--- config.mk ---
export PLATFORM = ihp-sg13g2
export DESIGN_NAME = pkt_tx
export DESIGN_NICKNAME = d
export VERILOG_FILES = /design/src/rtl/bpfcap_pkg.sv /design/src/rtl/pkt_tx_fifo.sv /design/src/rtl/pkt_tx.sv
export SDC_FILE = /design/constraint.sdc
export NUM_CORES = 1
export LEC_CHECK = 0
export ABC_AREA = 1
export BUFFER_PORTS_ARGS = -buffer_cell sg13g2_buf_2
export CAP_MARGIN = 20
export CELL_PAD_IN_SITES_DETAIL_PLACEMENT = 1
export CELL_PAD_IN_SITES_GLOBAL_PLACEMENT = 1
export CORE_MARGIN = 20
export CORE_UTILIZATION = 40
export CTS_BUF_LIST = sg13g2_buf_8
export DETAILED_ROUTE_END_ITERATION = 12
export PLACE_DENSITY = 0.81
export SLEW_MARGIN = 15
export SYNTH_ARGS = -nofsm -noshare
export SYNTH_HDL_FRONTEND = slang
export SYNTH_SLANG_ARGS = --single-unit
export TNS_END_PERCENT = 10
--- constraint.sdc ---
create_clock -name clk -period 2.95 [get_ports clk]
set_input_delay 0.1475 -clock clk [delete_from_list [all_inputs] [get_ports clk]]
set_output_delay 0.1475 -clock clk [all_outputs]
set_load 0.02 [all_outputs]
--- src/rtl/bpfcap_pkg.sv ---
// Shared types and helpers for the packet transmit path.
//   tx_state_t     : transmit controller states
//   BYTES_PER_WORD : bytes carried by one memory/stream word
//   words_of(len)  : number of words needed to carry len bytes, ceil(len/4)
//   empty_of(len)  : unused bytes in the final word, (4 - len%4) % 4
package bpfcap_pkg;

    typedef enum logic [1:0] {IDLE, FETCH, DRAIN, DONE} tx_state_t;

    localparam int BYTES_PER_WORD = 4;
    localparam int PKT_LEN_W      = 16;

    function automatic logic [PKT_LEN_W-2:0] words_of(input logic [PKT_LEN_W-1:0] len);
        return (PKT_LEN_W-1)'(({1'b0, len} + (PKT_LEN_W+1)'(BYTES_PER_WORD-1)) >> 2);
    endfunction

    // Two's-complement of the low bits gives (4 - len%4) % 4 directly.
    function automatic logic [1:0] empty_of(input logic [PKT_LEN_W-1:0] len);
        return 2'd0 - len[1:0];
    endfunction

endpackage

--- src/rtl/pkt_tx_fifo.sv ---
// Synchronous show-ahead FIFO used to buffer read-master returns.
// Ports:
//   clk, reset (async, active-low)
//   push/wdata : write side, ignored when full
//   pop/rdata  : read side, rdata is the head entry whenever !empty
//   full, empty, count : occupancy status
module pkt_tx_fifo #(
    parameter int WIDTH = 32,
    parameter int DEPTH = 16,
    localparam int AW   = $clog2(DEPTH)
) (
    input  logic             clk,
    input  logic             reset,
    input  logic             push,
    input  logic [WIDTH-1:0] wdata,
    input  logic             pop,
    output logic [WIDTH-1:0] rdata,
    output logic             full,
    output logic             empty,
    output logic [AW:0]      count
);

    logic [WIDTH-1:0] mem [DEPTH];
    logic [AW-1:0]    wr_ptr;
    logic [AW-1:0]    rd_ptr;
    logic             do_push;
    logic             do_pop;

    assign full    = (count == (AW+1)'(DEPTH));
    assign empty   = (count == '0);
    assign do_push = push && !full;
    assign do_pop  = pop && !empty;
    assign rdata   = mem[rd_ptr];

    always_ff @(posedge clk or negedge reset) begin
        if (!reset) begin
            wr_ptr <= '0;
            rd_ptr <= '0;
            count  <= '0;
        end else begin
            if (do_push) wr_ptr <= wr_ptr + AW'(1);
            if (do_pop)  rd_ptr <= rd_ptr + AW'(1);
            unique case ({do_push, do_pop})
                2'b10:   count <= count + (AW+1)'(1);
                2'b01:   count <= count - (AW+1)'(1);
                default: count <= count;
            endcase
        end
    end

    // Storage needs no reset; the pointers define what is valid.
    always_ff @(posedge clk) begin
        if (do_push) mem[wr_ptr] <= wdata;
    end

endmodule

--- src/rtl/pkt_tx.sv ---
// Packet transmit engine: on a start request, reads ceil(pkt_len/4) words
// from memory through an Avalon-MM read master into a FIFO and replays them
// as an Avalon-ST packet (sop/eop/empty).
// Ports:
//   clk, reset (async, active-low)
//   start, base_addr, pkt_len       : request from the control registers
//   busy, done, len_err             : status back to the control registers
//   avm_*                           : Avalon-MM read master
//   st_*                            : Avalon-ST source
//   tx_pkt_cnt, tx_byte_cnt         : statistics, present only when
//                                     PKT_TX_STATS_EN is defined
//
// State | meaning
// IDLE  | waiting for start
// FETCH | issuing reads (credit-limited by FIFO space)
// DRAIN | all reads issued, waiting for returns and stream to empty
// DONE  | one-cycle completion pulse
module pkt_tx
    import bpfcap_pkg::*;
#(
    parameter int DATA_W     = 32,
    parameter int ADDR_W     = 32,
    parameter int LEN_W      = 16,
    parameter int FIFO_DEPTH = 16
) (
    input  logic              clk,
    input  logic              reset,
    input  logic              start,
    input  logic [ADDR_W-1:0] base_addr,
    input  logic [LEN_W-1:0]  pkt_len,
    output logic              busy,
    output logic              done,
    output logic              len_err,
    output logic [ADDR_W-1:0] avm_address,
    output logic              avm_read,
    input  logic              avm_waitrequest,
    input  logic [DATA_W-1:0] avm_readdata,
    input  logic              avm_readdatavalid,
    output logic [DATA_W-1:0] st_data,
    output logic              st_valid,
    input  logic              st_ready,
    output logic              st_sop,
    output logic              st_eop,
`ifdef PKT_TX_STATS_EN
    output logic [31:0]       tx_pkt_cnt,
    output logic [31:0]       tx_byte_cnt,
`endif
    output logic [1:0]        st_empty
);

    localparam int CNT_W  = $clog2(FIFO_DEPTH) + 1;
    localparam int WORD_W = LEN_W - 1;

    tx_state_t         state;
    tx_state_t         state_nxt;
    logic [ADDR_W-1:0] addr_r;
    logic [LEN_W-1:0]  len_r;
    logic [WORD_W-1:0] words_total;
    logic [WORD_W-1:0] words_issued;
    logic [WORD_W-1:0] beat_idx;
    logic [CNT_W-1:0]  outstanding;
    logic [CNT_W-1:0]  fifo_count;
    logic [CNT_W:0]    credit_used;
    logic              len_err_r;
    logic              accept;
    logic              ret;
    logic              pop;
    logic              fifo_push;
    logic              fifo_full;
    logic              fifo_empty;
    logic [DATA_W-1:0] fifo_rdata;

    assign accept      = avm_read && !avm_waitrequest;
    // Returns outside an active packet (e.g. stragglers after reset) are dropped.
    assign ret         = avm_readdatavalid && (state == FETCH || state == DRAIN);
    assign fifo_push   = ret && !fifo_full;
    assign credit_used = {1'b0, outstanding} + {1'b0, fifo_count};
    assign pop         = st_valid && st_ready;

    assign avm_address = addr_r;
    assign len_err     = len_err_r;

    pkt_tx_fifo #(
        .WIDTH (DATA_W),
        .DEPTH (FIFO_DEPTH)
    ) u_fifo (
        .clk   (clk),
        .reset (reset),
        .push  (fifo_push),
        .wdata (avm_readdata),
        .pop   (pop),
        .rdata (fifo_rdata),
        .full  (fifo_full),
        .empty (fifo_empty),
        .count (fifo_count)
    );

    always_comb begin
        state_nxt = state;
        avm_read  = 1'b0;
        busy      = 1'b0;
        done      = 1'b0;
        unique case (state)
            IDLE: begin
                if (start) state_nxt = (pkt_len != '0) ? FETCH : DONE;
            end
            FETCH: begin
                busy = 1'b1;
                // Only request what the FIFO is guaranteed to absorb.
                avm_read = (words_issued < words_total) &&
                           (credit_used < (CNT_W+1)'(FIFO_DEPTH));
                if (words_issued == words_total) state_nxt = DRAIN;
            end
            DRAIN: begin
                busy = 1'b1;
                if (outstanding == '0 && fifo_empty) state_nxt = DONE;
            end
            DONE: begin
                done      = 1'b1;
                state_nxt = IDLE;
            end
            default: state_nxt = IDLE;
        endcase
    end

    always_ff @(posedge clk or negedge reset) begin
        if (!reset) begin
            state <= IDLE;
        end else begin
            state <= state_nxt;
        end
    end

    always_ff @(posedge clk or negedge reset) begin
        if (!reset) begin
            addr_r       <= '0;
            len_r        <= '0;
            words_total  <= '0;
            words_issued <= '0;
            beat_idx     <= '0;
            outstanding  <= '0;
            len_err_r    <= 1'b0;
        end else begin
            if (state == IDLE && start) begin
                len_err_r <= (pkt_len == '0);
                len_r     <= pkt_len;
                if (pkt_len != '0) begin
                    addr_r       <= base_addr;
                    words_total  <= words_of(pkt_len);
                    words_issued <= '0;
                    beat_idx     <= '0;
                end
            end
            if (accept) begin
                addr_r       <= addr_r + ADDR_W'(BYTES_PER_WORD);
                words_issued <= words_issued + WORD_W'(1);
            end
            unique case ({accept, ret})
                2'b10:   outstanding <= outstanding + CNT_W'(1);
                2'b01:   outstanding <= outstanding - CNT_W'(1);
                default: outstanding <= outstanding;
            endcase
            if (pop) beat_idx <= beat_idx + WORD_W'(1);
        end
    end

    // Beat attributes derive from beat_idx, which only moves on a transfer,
    // so they hold steady while the sink stalls.
    assign st_valid = !fifo_empty;
    assign st_data  = st_valid ? fifo_rdata : '0;
    assign st_sop   = st_valid && (beat_idx == '0);
    assign st_eop   = st_valid && (beat_idx == words_total - WORD_W'(1));
    assign st_empty = st_eop ? empty_of(len_r) : 2'd0;

`ifdef PKT_TX_STATS_EN
    always_ff @(posedge clk or negedge reset) begin
        if (!reset) begin
            tx_pkt_cnt  <= '0;
            tx_byte_cnt <= '0;
        end else if (state == DONE && len_r != '0) begin
            tx_pkt_cnt  <= tx_pkt_cnt + 32'd1;
            tx_byte_cnt <= tx_byte_cnt + 32'(len_r);
        end
    end
`endif

endmodule
==> results of run 1 <==
[state kept, by name (all words and copies together), names as in the netlist]
signal / flops
state: 2
u_fifo.count: 5
words_total: 15
len_r: 2
u_fifo.rd_ptr: 4
beat_idx: 15
u_fifo.wr_ptr: 4
u_fifo.mem: 512
avm_address: 32
words_issued: 15
len_err: 1
outstanding: 5
[Yosys cell counts]
library cell	number
a21o_1	1
a21oi_1	153
a221oi_1	2
a22oi_1	74
and2_1	5
and3_1	1
and4_1	1
buf_1	280
buf_2	1
buf_4	8
buf_8	8
dfrbpq_1	612
inv_1	176
inv_2	16
mux2_1	2
nand2_1	742
nand2_2	2
nand2b_1	269
nand3_1	368
nand3b_1	7
nand4_1	18
nor2_1	78
nor2_2	8
nor2b_1	14
nor2b_2	1
nor3_1	11
nor3_2	6
nor4_1	10
o21ai_1	610
tiehi	1
xnor2_1	34
xor2_1	2
[what timing repair did]
action,CTS,global route
endpoints found under the setup margin,2,13
pin swaps,0,4
endpoints found under the hold margin,79,0
gates resized for setup,1,9
setup buffers,0,5
hold buffers,55,0
[how the worst max path moves through the flow]
stage / from / end / slack, ns / cells after the start
final: avm_address[3] / avm_address[31] / 0.17 / 15
after global routing: avm_address[3] / avm_address[31] / -0.05 / 15
after CTS: words_total[0] / st_empty[1] / 0.02 / 24
after detailed placement: avm_address[3] / avm_address[31] / 0.18 / 14
after global placement: avm_address[3] / avm_address[31] / 0.35 / 14
after floorplan: words_total[0] / st_empty[0] / 0.56 / 26
[cell type report]
type	count	area [um^2]
inverters	192	1080
fillers	9439	70000
repair buffers	635	5500
clock buffers	97	2290
flip-flops and latches	612	30000
clock inverters	1	10.9
multi-input cells	2419	21000
tie cells	512	3720
[logic make-up after synthesis]
logic type                after synthesis  synth area share, %
other                                   1               0.0133
buffers and inverters                 489                 6.29
AOI/OAI and AO/OA                     840                 14.3
DFF                                   612                 55.1
muxes                                   2               0.0667
xor gates and xnor gates               36                0.961
and+or+nand+nor                      1541                 23.3
[stage by stage]
stage / total power, mW / instance area, um^2 / instances / hold WS, ns / TNS (ns)
2_1_floorplan: 22.9 / 58100 / 4032 / 0.245 / 0
3_3_place_gp: 25.9 / 60300 / 4310 / 0.274 / 0
3_5_place_dp: 26.3 / 60300 / 4310 / 0.278 / 0
4_1_cts: 30.9 / 63500 / 4463 / 0.00123 / 0
5_1_grt: 32.5 / 63600 / 4468 / 0.000313 / -0.0693
6_report: 30.9 / 63600 / 4468 / 0.0502 / 0
[critical path: cells and delay by family (launching register included)]
kind	cells	cell delay [ns]
AND/OR/NAND/NOR	14	2.30
flip-flops	1	0.24
buffers and inverters	1	0.12
[layer usage]
layer	wire length (um)	track usage (%)	part of all wire, %
Metal5	0	0	0
Metal4	2900	0.0703	2.3
Metal3	56000	15.8	43
Metal2	69900	24.5	54
[power breakdown]
group | switching, mW | internal (mW)
Sequential | 1.27 | 15.9
Clock | 2.16 | 2.42
Combinational | 5.69 | 3.42
==> metrics.md, run 1 <==
| Metric | Value |
|---|---|
| Dominant cells by area after synthesis | `dfrbpq_1 55%, o21ai_1 10%, nand2_1 9.9%, nand3_1 6.1%, nand2b_1 4.5%` |
| Tap Count | `0` |
| TritonCTS clock tree | `done` |
| Register-to-register setup slack | `0.17 ns` |
| Hold Path Class | `input pin to register` |
| CTS Buf Count | `94` |
| # H-tree levels | `4` |
| Fin. Hold Viols | `0` |
| Distinct cells, synth | `32` |
| Die Width | `a little over 400 um` |
| Max Freq | `360 MHz` |
| Routed len/inst | `~29 um` |
| Clock Pin Slew Worst Setup and Hold Paths | `roughly 0.040 ns` |
| Critical path cell sequence | `nand3_1 > nor3_2 > nand4_1 > nor3_2 > nand4_1 > nor3_2 > nand4_1 > buf_2 > nor3_2 > nand3_1 > nor3_2 > nand3_1 > nand2b_1 > nand3_1 > nand2_1` |
| CP Class | `register to register` |
| Worst Min Path Start | `avm_readdata[7]` |
| Dominant cell type by area after synthesis | `dfrbpq_1` |
| Syn avg cell area | `about 15 um^2` |
| Maxcap violations | `0` |
| Seq cells post-synth | `612` |
| Final setup viols | `0` |
| Gp weighted congestion | `roughly 0.47` |
| Drt via density | `approximately 5.9` |
| Yosys top cell area share | `between 50% and 60%` |
| CP Max Fanout | `5` |
| Worst Skew | `a little under 0.01 ns` |
| Crit path launch type | `register` |
| Fin util | `47.6%` |
| End of the worst hold path | `u_fifo.mem[9][7]` |
| Worst-Margin Slew | `0.470 ns` |
| Power Density | `between 400 and 500 mW/mm^2` |
| Ports | `~160` |
| R2R depth | `15` |
| Yosys warning total | `1` |
| First-pass GRT wire length | `slightly below 200 mm` |
| Slew HR | `slightly above 80%` |
| Residual DRC | `0` |
| Area grow syn2layout | `16.9%` |
| RR Endpoint | `avm_address[31]` |
| CP most frequent cell | `nor3_2` |
| Place WS | `between 0.15 and 0.2 ns` |
| WHS Path Cells | `3` |
| Core area | `0.134 mm^2` |
| Input/output buffers | `158` |
| Seq/Total Area, Yosys | `55.1%` |
| Drt total wl | `between 100 and 150 mm` |
| Status | `finished with violations` |
| Maximum number of pins on one net before global-route repair | `17` |
| Later-pin clock latency in the skew report | `around 0.4 ns` |
| Ant. Diodes | `0` |
| Setup ws final | `approximately 0.17 ns` |
| Die height | `approximately 410 um` |
| Critical Path RT | `around 3.2 ns` |
| Clock tree buffer depth | `3` |
| Mapped Cells | `between 3,000 and 4,000` |
| Starting Density | `between 40% and 50%` |
| Tcrit/Tclk final | `94.2%` |
| Initial DRC Count | `about 1,200` |
| Vias in the first global route | `between 20,000 and 30,000` |
| Cell area after synthesis | `about 0.054 mm^2` |
| Hpwl dp | `between 90 and 100 mm` |
| Max-fanout violation count | `1` |
| Slowest-stage cell, CP | `nand3_1` |
| Tot GR Track Use | `under 10%` |
| Max incr delay on CP | `roughly 0.26 ns` |
| Failing checks | `fanout limit` |
| Max VDD drop | `approximately 11,000 uV` |
| Initial antenna violation count | `0` |
| Via count | `about 26,000` |
| Root Buffer | `buf_8` |
| Drt first pass iters | `5` |
| Final Net Count | `4,552` |
| Commonest non-fill, non-tap cell in the layout | `nand2_1` |
| Global route total overflow | `0` |
| Total leakage power | `4230 nW` |
| Post-DRT Antenna Nets | `0` |
| Layout cell share with drive strength beyond 1 | `7.32%` |
| Final min period | `roughly 2.8 ns` |
| R2r startpoint | `avm_address[3]` |
| Most frequent cells in the layout | `741 x nand2_1, 611 x dfrbpq_1, 610 x o21ai_1` |
| Worst Setup End Kind | `register` |
| Site row count | `96` |
| Final Max Tran Viols | `0` |
| Crit path DAT | `3.04 ns` |
| Clock Sinks | `between 600 and 700` |
| Total die area | `roughly 0.17 mm^2` |
(Power assumes the default switching activity.)
==> run 2: changes to the inputs <==
--- a/config.mk
+++ b/config.mk
@@ -7,7 +7,7 @@
 export LEC_CHECK = 0
 export ABC_AREA = 1
 export BUFFER_PORTS_ARGS = -buffer_cell sg13g2_buf_2
-export CAP_MARGIN = 20
+export CAP_MARGIN = 10
 export CELL_PAD_IN_SITES_DETAIL_PLACEMENT = 1
 export CELL_PAD_IN_SITES_GLOBAL_PLACEMENT = 1
 export CORE_MARGIN = 20
@@ -15,6 +15,7 @@
 export CTS_BUF_LIST = sg13g2_buf_8
 export DETAILED_ROUTE_END_ITERATION = 12
 export PLACE_DENSITY = 0.81
+export REMOVE_ABC_BUFFERS = 1
 export SLEW_MARGIN = 15
 export SYNTH_ARGS = -nofsm -noshare
 export SYNTH_HDL_FRONTEND = slang
==> constraint.sdc (replaced) <==
create_clock -name clk -period 2.8 [get_ports clk]
set_input_delay 0.14 -clock clk [delete_from_list [all_inputs] [get_ports clk]]
set_output_delay 0.14 -clock clk [all_outputs]
set_load 0.02 [all_outputs]
==> metrics.md, run 2 (synthesis results as in run 1) <==
| Metric | Value |
|---|---|
| Worst Setup End Kind | `output pin` |
| Via count | `approximately 27,000` |
| CP Class | `register to output pin` |
| End of the worst hold path | `u_fifo.mem[11][0]` |
| Hold Path Class | `input pin to register` |
| Max VDD drop | `roughly 10,000 uV` |
| Fill cells | `9,386` |
| Slew HR | `between 80 and 90%` |
| Layout cell share with drive strength beyond 1 | `between 7 and 8%` |
| Ports | `about 160` |
| Ant. Diodes | `0` |
| Max-fanout violation count | `1` |
| WP buf/inv | `10` |
| TritonCTS clock tree | `done` |
| Clock Sinks | `between 600 and 700` |
| Max incr delay on CP | `about 0.25 ns` |
| CP most frequent cell | `nor2_2` |
| Slowest-stage cell, CP | `nor4_2` |
| Commonest non-fill, non-tap cell in the layout | `nand2_1` |
| Drt via density | `5.89` |
| Routed len/inst | `~29 um` |
| Area grow syn2layout | `17.7%` |
| Max reg flops | `512` |
| Failing checks | `fanout limit` |
| Total die area | `~0.17 mm^2` |
| R2r startpoint | `avm_address[2]` |
| Crit path DAT | `between 2 and 2.5 ns` |
| Die Width | `409 um` |
| Register-to-register setup slack | `between 0.15 and 0.2 ns` |
| Maximum number of pins on one net before global-route repair | `17` |
| Max Freq | `about 380 MHz` |
| Most frequent cells in the layout | `742 x nand2_1, 610 x o21ai_1, 610 x dfrbpq_1` |
| Drt first pass iters | `5` |
| Crit path launch type | `register` |
| Total leakage power | `between 4000 and 5000 nW` |
| Clock tree buffer depth | `3` |
| Status | `finished with violations` |
| Initial antenna violation count | `0` |
| Die height | `between 400 and 500 um` |
| Worst Skew | `between 0.01 and 0.015 ns` |
| Worst Min Path Start | `avm_readdata[0]` |
| Vias in the first global route | `about 28,000` |
| Later-pin clock latency in the skew report | `about 0.39 ns` |
| Final Power | `32.5 mW` |
| Fin. Hold Viols | `0` |
| Worst-Margin Slew | `approximately 0.44 ns` |
| Gp weighted congestion | `0.489` |
| WHS Path Cells | `3` |
| Top reg by flops | `u_fifo.mem` |
| Tap Count | `0` |
| Tcrit/Tclk final | `between 90% and 100%` |
| Residual DRC | `0` |
| Starting Density | `around two fifths` |
| Site row count | `96` |
| Initial DRC Count | `1,248` |
| Fin util | `around 48%` |
| Power Density | `a little over 500 mW/mm^2` |
| Final min period | `2.62 ns` |
| CP Max Fanout | `3` |
| RR Endpoint | `avm_address[31]` |
| # H-tree levels | `4` |
| Global route total overflow | `0` |
| Input/output buffers | `roughly 160` |
| Core area | `0.134 mm^2` |
| Root Buffer | `buf_8` |
| Drt total wl | `approximately 130 mm` |
| Worst path top cell family by delay | `simple AND/OR/NAND/NOR gates` |
| Clock Pin Slew Worst Setup and Hold Paths | `around 0.03 ns` |
| Post-route setup TNS | `0 ns` |
| Final Max Tran Viols | `0` |
| First-pass GRT wire length | `198 mm` |
| Maxcap violations | `0` |
| R2R depth | `15` |
| CTS Buf Count | `95` |
| Hpwl dp | `approximately 97 mm` |
| Unrepaired setup endpoints after global routing | `true` |
| Final Net Count | `about 4,600` |
| Tot GR Track Use | `around a tenth` |
| Final setup viols | `0` |
| Post-DRT Antenna Nets | `0` |
| Critical Path RT | `2.66 ns` |
## run 2: final cells by class
type	count	area (um^2)	area share, %
clock inverter	5	43.5	0.0680
tie	512	3720	5.81
sequential	612	30000	46.8
inverter	192	1080	1.69
multi-input combinational	2419	21000	32.8
timing repair buffer	676	5890	9.20
clock buffer	97	2290	3.57
## run 2: how the worst max path moves through the flow
stage	cells past startpoint	startpoint	endpoint	slack, ns
detailed placement	14	avm_address[2]	avm_address[31]	0.17
finish	25	words_total[1]	st_empty[1]	0.18
global placement	26	words_total[0]	st_empty[1]	0.29
global route	26	words_total[0]	st_empty[1]	-0.07
CTS	26	words_total[0]	st_empty[0]	0.02
floorplan	6	u_fifo.rd_ptr[1]	st_data[14]	-1.86
## run 2: worst reg2reg max path, stage delays in order, from the launching register on
cell	delay, ns
dfrbpq_1	0.23
nand3_1	0.18
nor3_2	0.18
nand4_1	0.21
nor3_2	0.20
nand4_1	0.18
nor3_2	0.18
nand4_1	0.27
nor3_2	0.19
nand3_1	0.13
buf_4	0.11
nor3_2	0.12
nand3_1	0.14
nand2b_1	0.07
nand3_1	0.08
nand2_1	0.04
## run 2: per-stage QoR
stage | instances | setup slack (ns) | hold WS (ns) | instance area (um^2)
3_3_place_gp | 4335 | 0.294 | 0.274 | 60500
6_report | 4513 | 0.176 | 0.0392 | 64000
3_5_place_dp | 4335 | 0.175 | 0.278 | 60500
4_1_cts | 4498 | 0.0247 | 0.000935 | 63900
5_1_grt | 4513 | -0.0718 | 0.00130 | 64000
2_1_floorplan | 3735 | -1.86 | 0.237 | 55700
## run 2: repair_timing
item	CTS	global route
pin swaps	1	11
setup buffers	1	14
endpoints found under the hold margin	95	1
hold buffers	60	1
gates resized for setup	5	9
endpoints found under the setup margin	3	9
## run 2: power breakdown
part           switching, mW  internal [mW]
Sequential              1.36           16.7
Clock                   2.26           2.56
Combinational           5.98           3.64
## run 2: metal layers
metal | wire [um] | track usage [%] | vias to the layer above
Metal4 | 3490 | 0.254 | 0
Metal1 | - | - | 13600
Metal5 | 0 | 0 | -
Metal3 | 56000 | 15.6 | 497
Metal2 | 70300 | 24.7 | 12500
==> run 3: changes to the inputs <==
--- a/config.mk
+++ b/config.mk
@@ -7,14 +7,11 @@
 export LEC_CHECK = 0
 export ABC_AREA = 1
 export BUFFER_PORTS_ARGS = -buffer_cell sg13g2_buf_2
-export CAP_MARGIN = 10
-export CELL_PAD_IN_SITES_DETAIL_PLACEMENT = 1
-export CELL_PAD_IN_SITES_GLOBAL_PLACEMENT = 1
 export CORE_MARGIN = 20
 export CORE_UTILIZATION = 40
 export CTS_BUF_LIST = sg13g2_buf_8
 export DETAILED_ROUTE_END_ITERATION = 12
-export PLACE_DENSITY = 0.81
+export PLACE_DENSITY = 0.7
 export REMOVE_ABC_BUFFERS = 1
 export SLEW_MARGIN = 15
 export SYNTH_ARGS = -nofsm -noshare
==> metrics.md, run 3 (synthesis results as in run 1) <==
| Metric | Value |
|---|---|
| Status | `finished with violations` |
| Failing checks | `fanout limit` |
| Metal2 WL | `59.4 mm` |
| CP Max Fanout | `8` |
| Ant. Diodes | `0` |
| Max reg flops | `~510` |
| Drt total wl | `between 100 and 150 mm` |
| Post-route setup TNS | `0 ns` |
| Residual DRC | `0` |
| Clock Sinks | `a little over 600` |
| CTS Buf Count | `94` |
| Tot GR Track Use | `8.74%` |
| Worst path top cell family by delay | `buffers and inverters` |
| Top reg by flops | `u_fifo.mem` |
| First-pass GRT wire length | `~180 mm` |
| Max incr delay on CP | `about 0.40 ns` |
| Max Freq | `388 MHz` |
| # H-tree levels | `4` |
| Global route total overflow | `0` |
| Maxcap violations | `0` |
| Crit path DAT | `2.44 ns` |
| Final min period | `2.58 ns` |
| Worst-Margin Slew | `0.444 ns` |
| Maximum number of pins on one net before global-route repair | `17` |
| Initial antenna violation count | `0` |
| Gp weighted congestion | `~0.50` |
| Worst Skew | `~0.027 ns` |
| Slew HR | `82.3%` |
| Total die area | `around 0.17 mm^2` |
| Power Density | `503 mW/mm^2` |
| WP buf/inv | `5` |
| Root Buffer | `buf_8` |
| Clock tree buffer depth | `3` |
| Ports | `159` |
| Core area | `between 0.1 and 0.15 mm^2` |
| Hpwl dp | `between 80 and 90 mm` |
| Input/output buffers | `158` |
| Routed len/inst | `25.4 um` |
| Layout cell share with drive strength beyond 1 | `under 10%` |
| Register-to-register setup slack | `approximately 0.29 ns` |
| Drt first pass iters | `5` |
| Final setup viols | `0` |
| Crit path launch type | `register` |
| Tcrit/Tclk final | `92.0%` |
| Die height | `between 400 and 500 um` |
| Starting Density | `approximately 41%` |
| Later-pin clock latency in the skew report | `~0.4 ns` |
| Max-fanout violation count | `1` |
| Vias in the first global route | `between 20,000 and 30,000` |
| Final Net Count | `around 4,600` |
| Slowest-stage cell, CP | `nor2_1` |
| Die Width | `~400 um` |
| Initial DRC Count | `approximately 1,200` |
| CP Class | `register to output pin` |
| Fin. Hold Viols | `0` |
| Max VDD drop | `roughly 22,000 uV` |
| Routed wl Metal3 | `51.7 mm` |
| Hold Path Class | `input pin to register` |
| Via count | `25,800` |
| Metal4 wire length | `approximately 2.9 mm` |
| Critical Path RT | `2.66 ns` |
| Unrepaired setup endpoints after global routing | `false` |
| Site row count | `between 90 and 100` |
| Critical path cell sequence | `buf_1 > nor2_1 > buf_4 > buf_1 > buf_2 > a22oi_1 > nand3_1 > nand3_1 > a21oi_1 > buf_2` |
| Area grow syn2layout | `17.2%` |
| Clock Pin Slew Worst Setup and Hold Paths | `0.03 ns` |
| Most frequent cells in the layout | `742 x nand2_1, 611 x dfrbpq_1, 610 x o21ai_1` |
| Post-DRT Antenna Nets | `0` |
| TritonCTS clock tree | `done` |
| Worst Setup End Kind | `output pin` |
| Fin util | `a little under half` |
| Commonest non-fill, non-tap cell in the layout | `nand2_1` |
| Tap Count | `0` |
| Drt via density | `~5.8` |
| Final Max Tran Viols | `0` |
| Total leakage power | `between 4000 and 5000 nW` |
[run 3: layout make-up]
cell class                      instances  area, um^2
Fill cell                            7913       69900
Sequential cell                       612       30000
Multi-Input combinational cell       2419       21000
Timing Repair Buffer                  647        5640
Tie cell                              512        3720
Clock buffer                           97        2290
Inverter                              192        1070
Clock inverter                          2        14.5
[run 3: metal layers]
| layer | track usage [%] | up-vias | share of wire (%) |
|---|---|---|---|
| Metal5 | 0 | - | 0.0079 |
| Metal1 | - | 13600 | - |
| Metal2 | 20.9 | 11700 | 52 |
| Metal4 | 0.0151 | 3 | 2.6 |
| Metal3 | 14.6 | 478 | 45 |
[run 3: through the flow]
stage / setup WS, ns / area [um^2] / power [mW] / hold slack, ns / std cells
after floorplan: -1.86 / 55700 / 24.1 / 0.237 / 3735
after global placement: 0.403 / 60400 / 27.1 / 0.275 / 4318
after detailed placement: 0.233 / 60400 / 27.3 / 0.278 / 4318
after CTS: 0.0357 / 63600 / 32.1 / 0.000570 / 4476
after global routing: 0.0301 / 63700 / 33.8 / 0.000648 / 4481
final: 0.224 / 63700 / 32.0 / 0.0606 / 4481
[run 3: timing repair]
action                     4_1_cts  5_1_grt
cloned                           0        0
setup endpoints to repair        2        6
hold endpoints to repair        85        1
hold buffers                    59        1
resized for setup                1        6
pin swaps                        0        3
setup buffers                    0        4
[run 3: path summary, 6_finish.rpt]
kind                                       to  depth (start not counted)               start
max                                st_data[5]                         10    u_fifo.rd_ptr[0]
min                            words_total[8]                          5         pkt_len[10]
max reg2reg                   avm_address[31]                         15      avm_address[3]
min reg2reg                u_fifo.mem[12][13]                          2  u_fifo.mem[12][13]
max in group asynchronous      avm_address[0]                          5               reset
min in group asynchronous      words_total[5]                          2               reset
[run 3: worst reg2reg max path, delay by kind of cell, from the launching register on]
family	cells	stage delay [ns]
buffers and inverters	1	0.11
flip-flops	1	0.22
AND/OR/NAND/NOR	14	2.07
[run 3: power breakdown]
| group | total (mW) | switching [mW] | internal, mW |
|---|---|---|---|
| Sequential | 18.0 | 1.31 | 16.7 |
| Combinational | 9.24 | 5.63 | 3.60 |
| Clock | 4.76 | 2.21 | 2.55 |
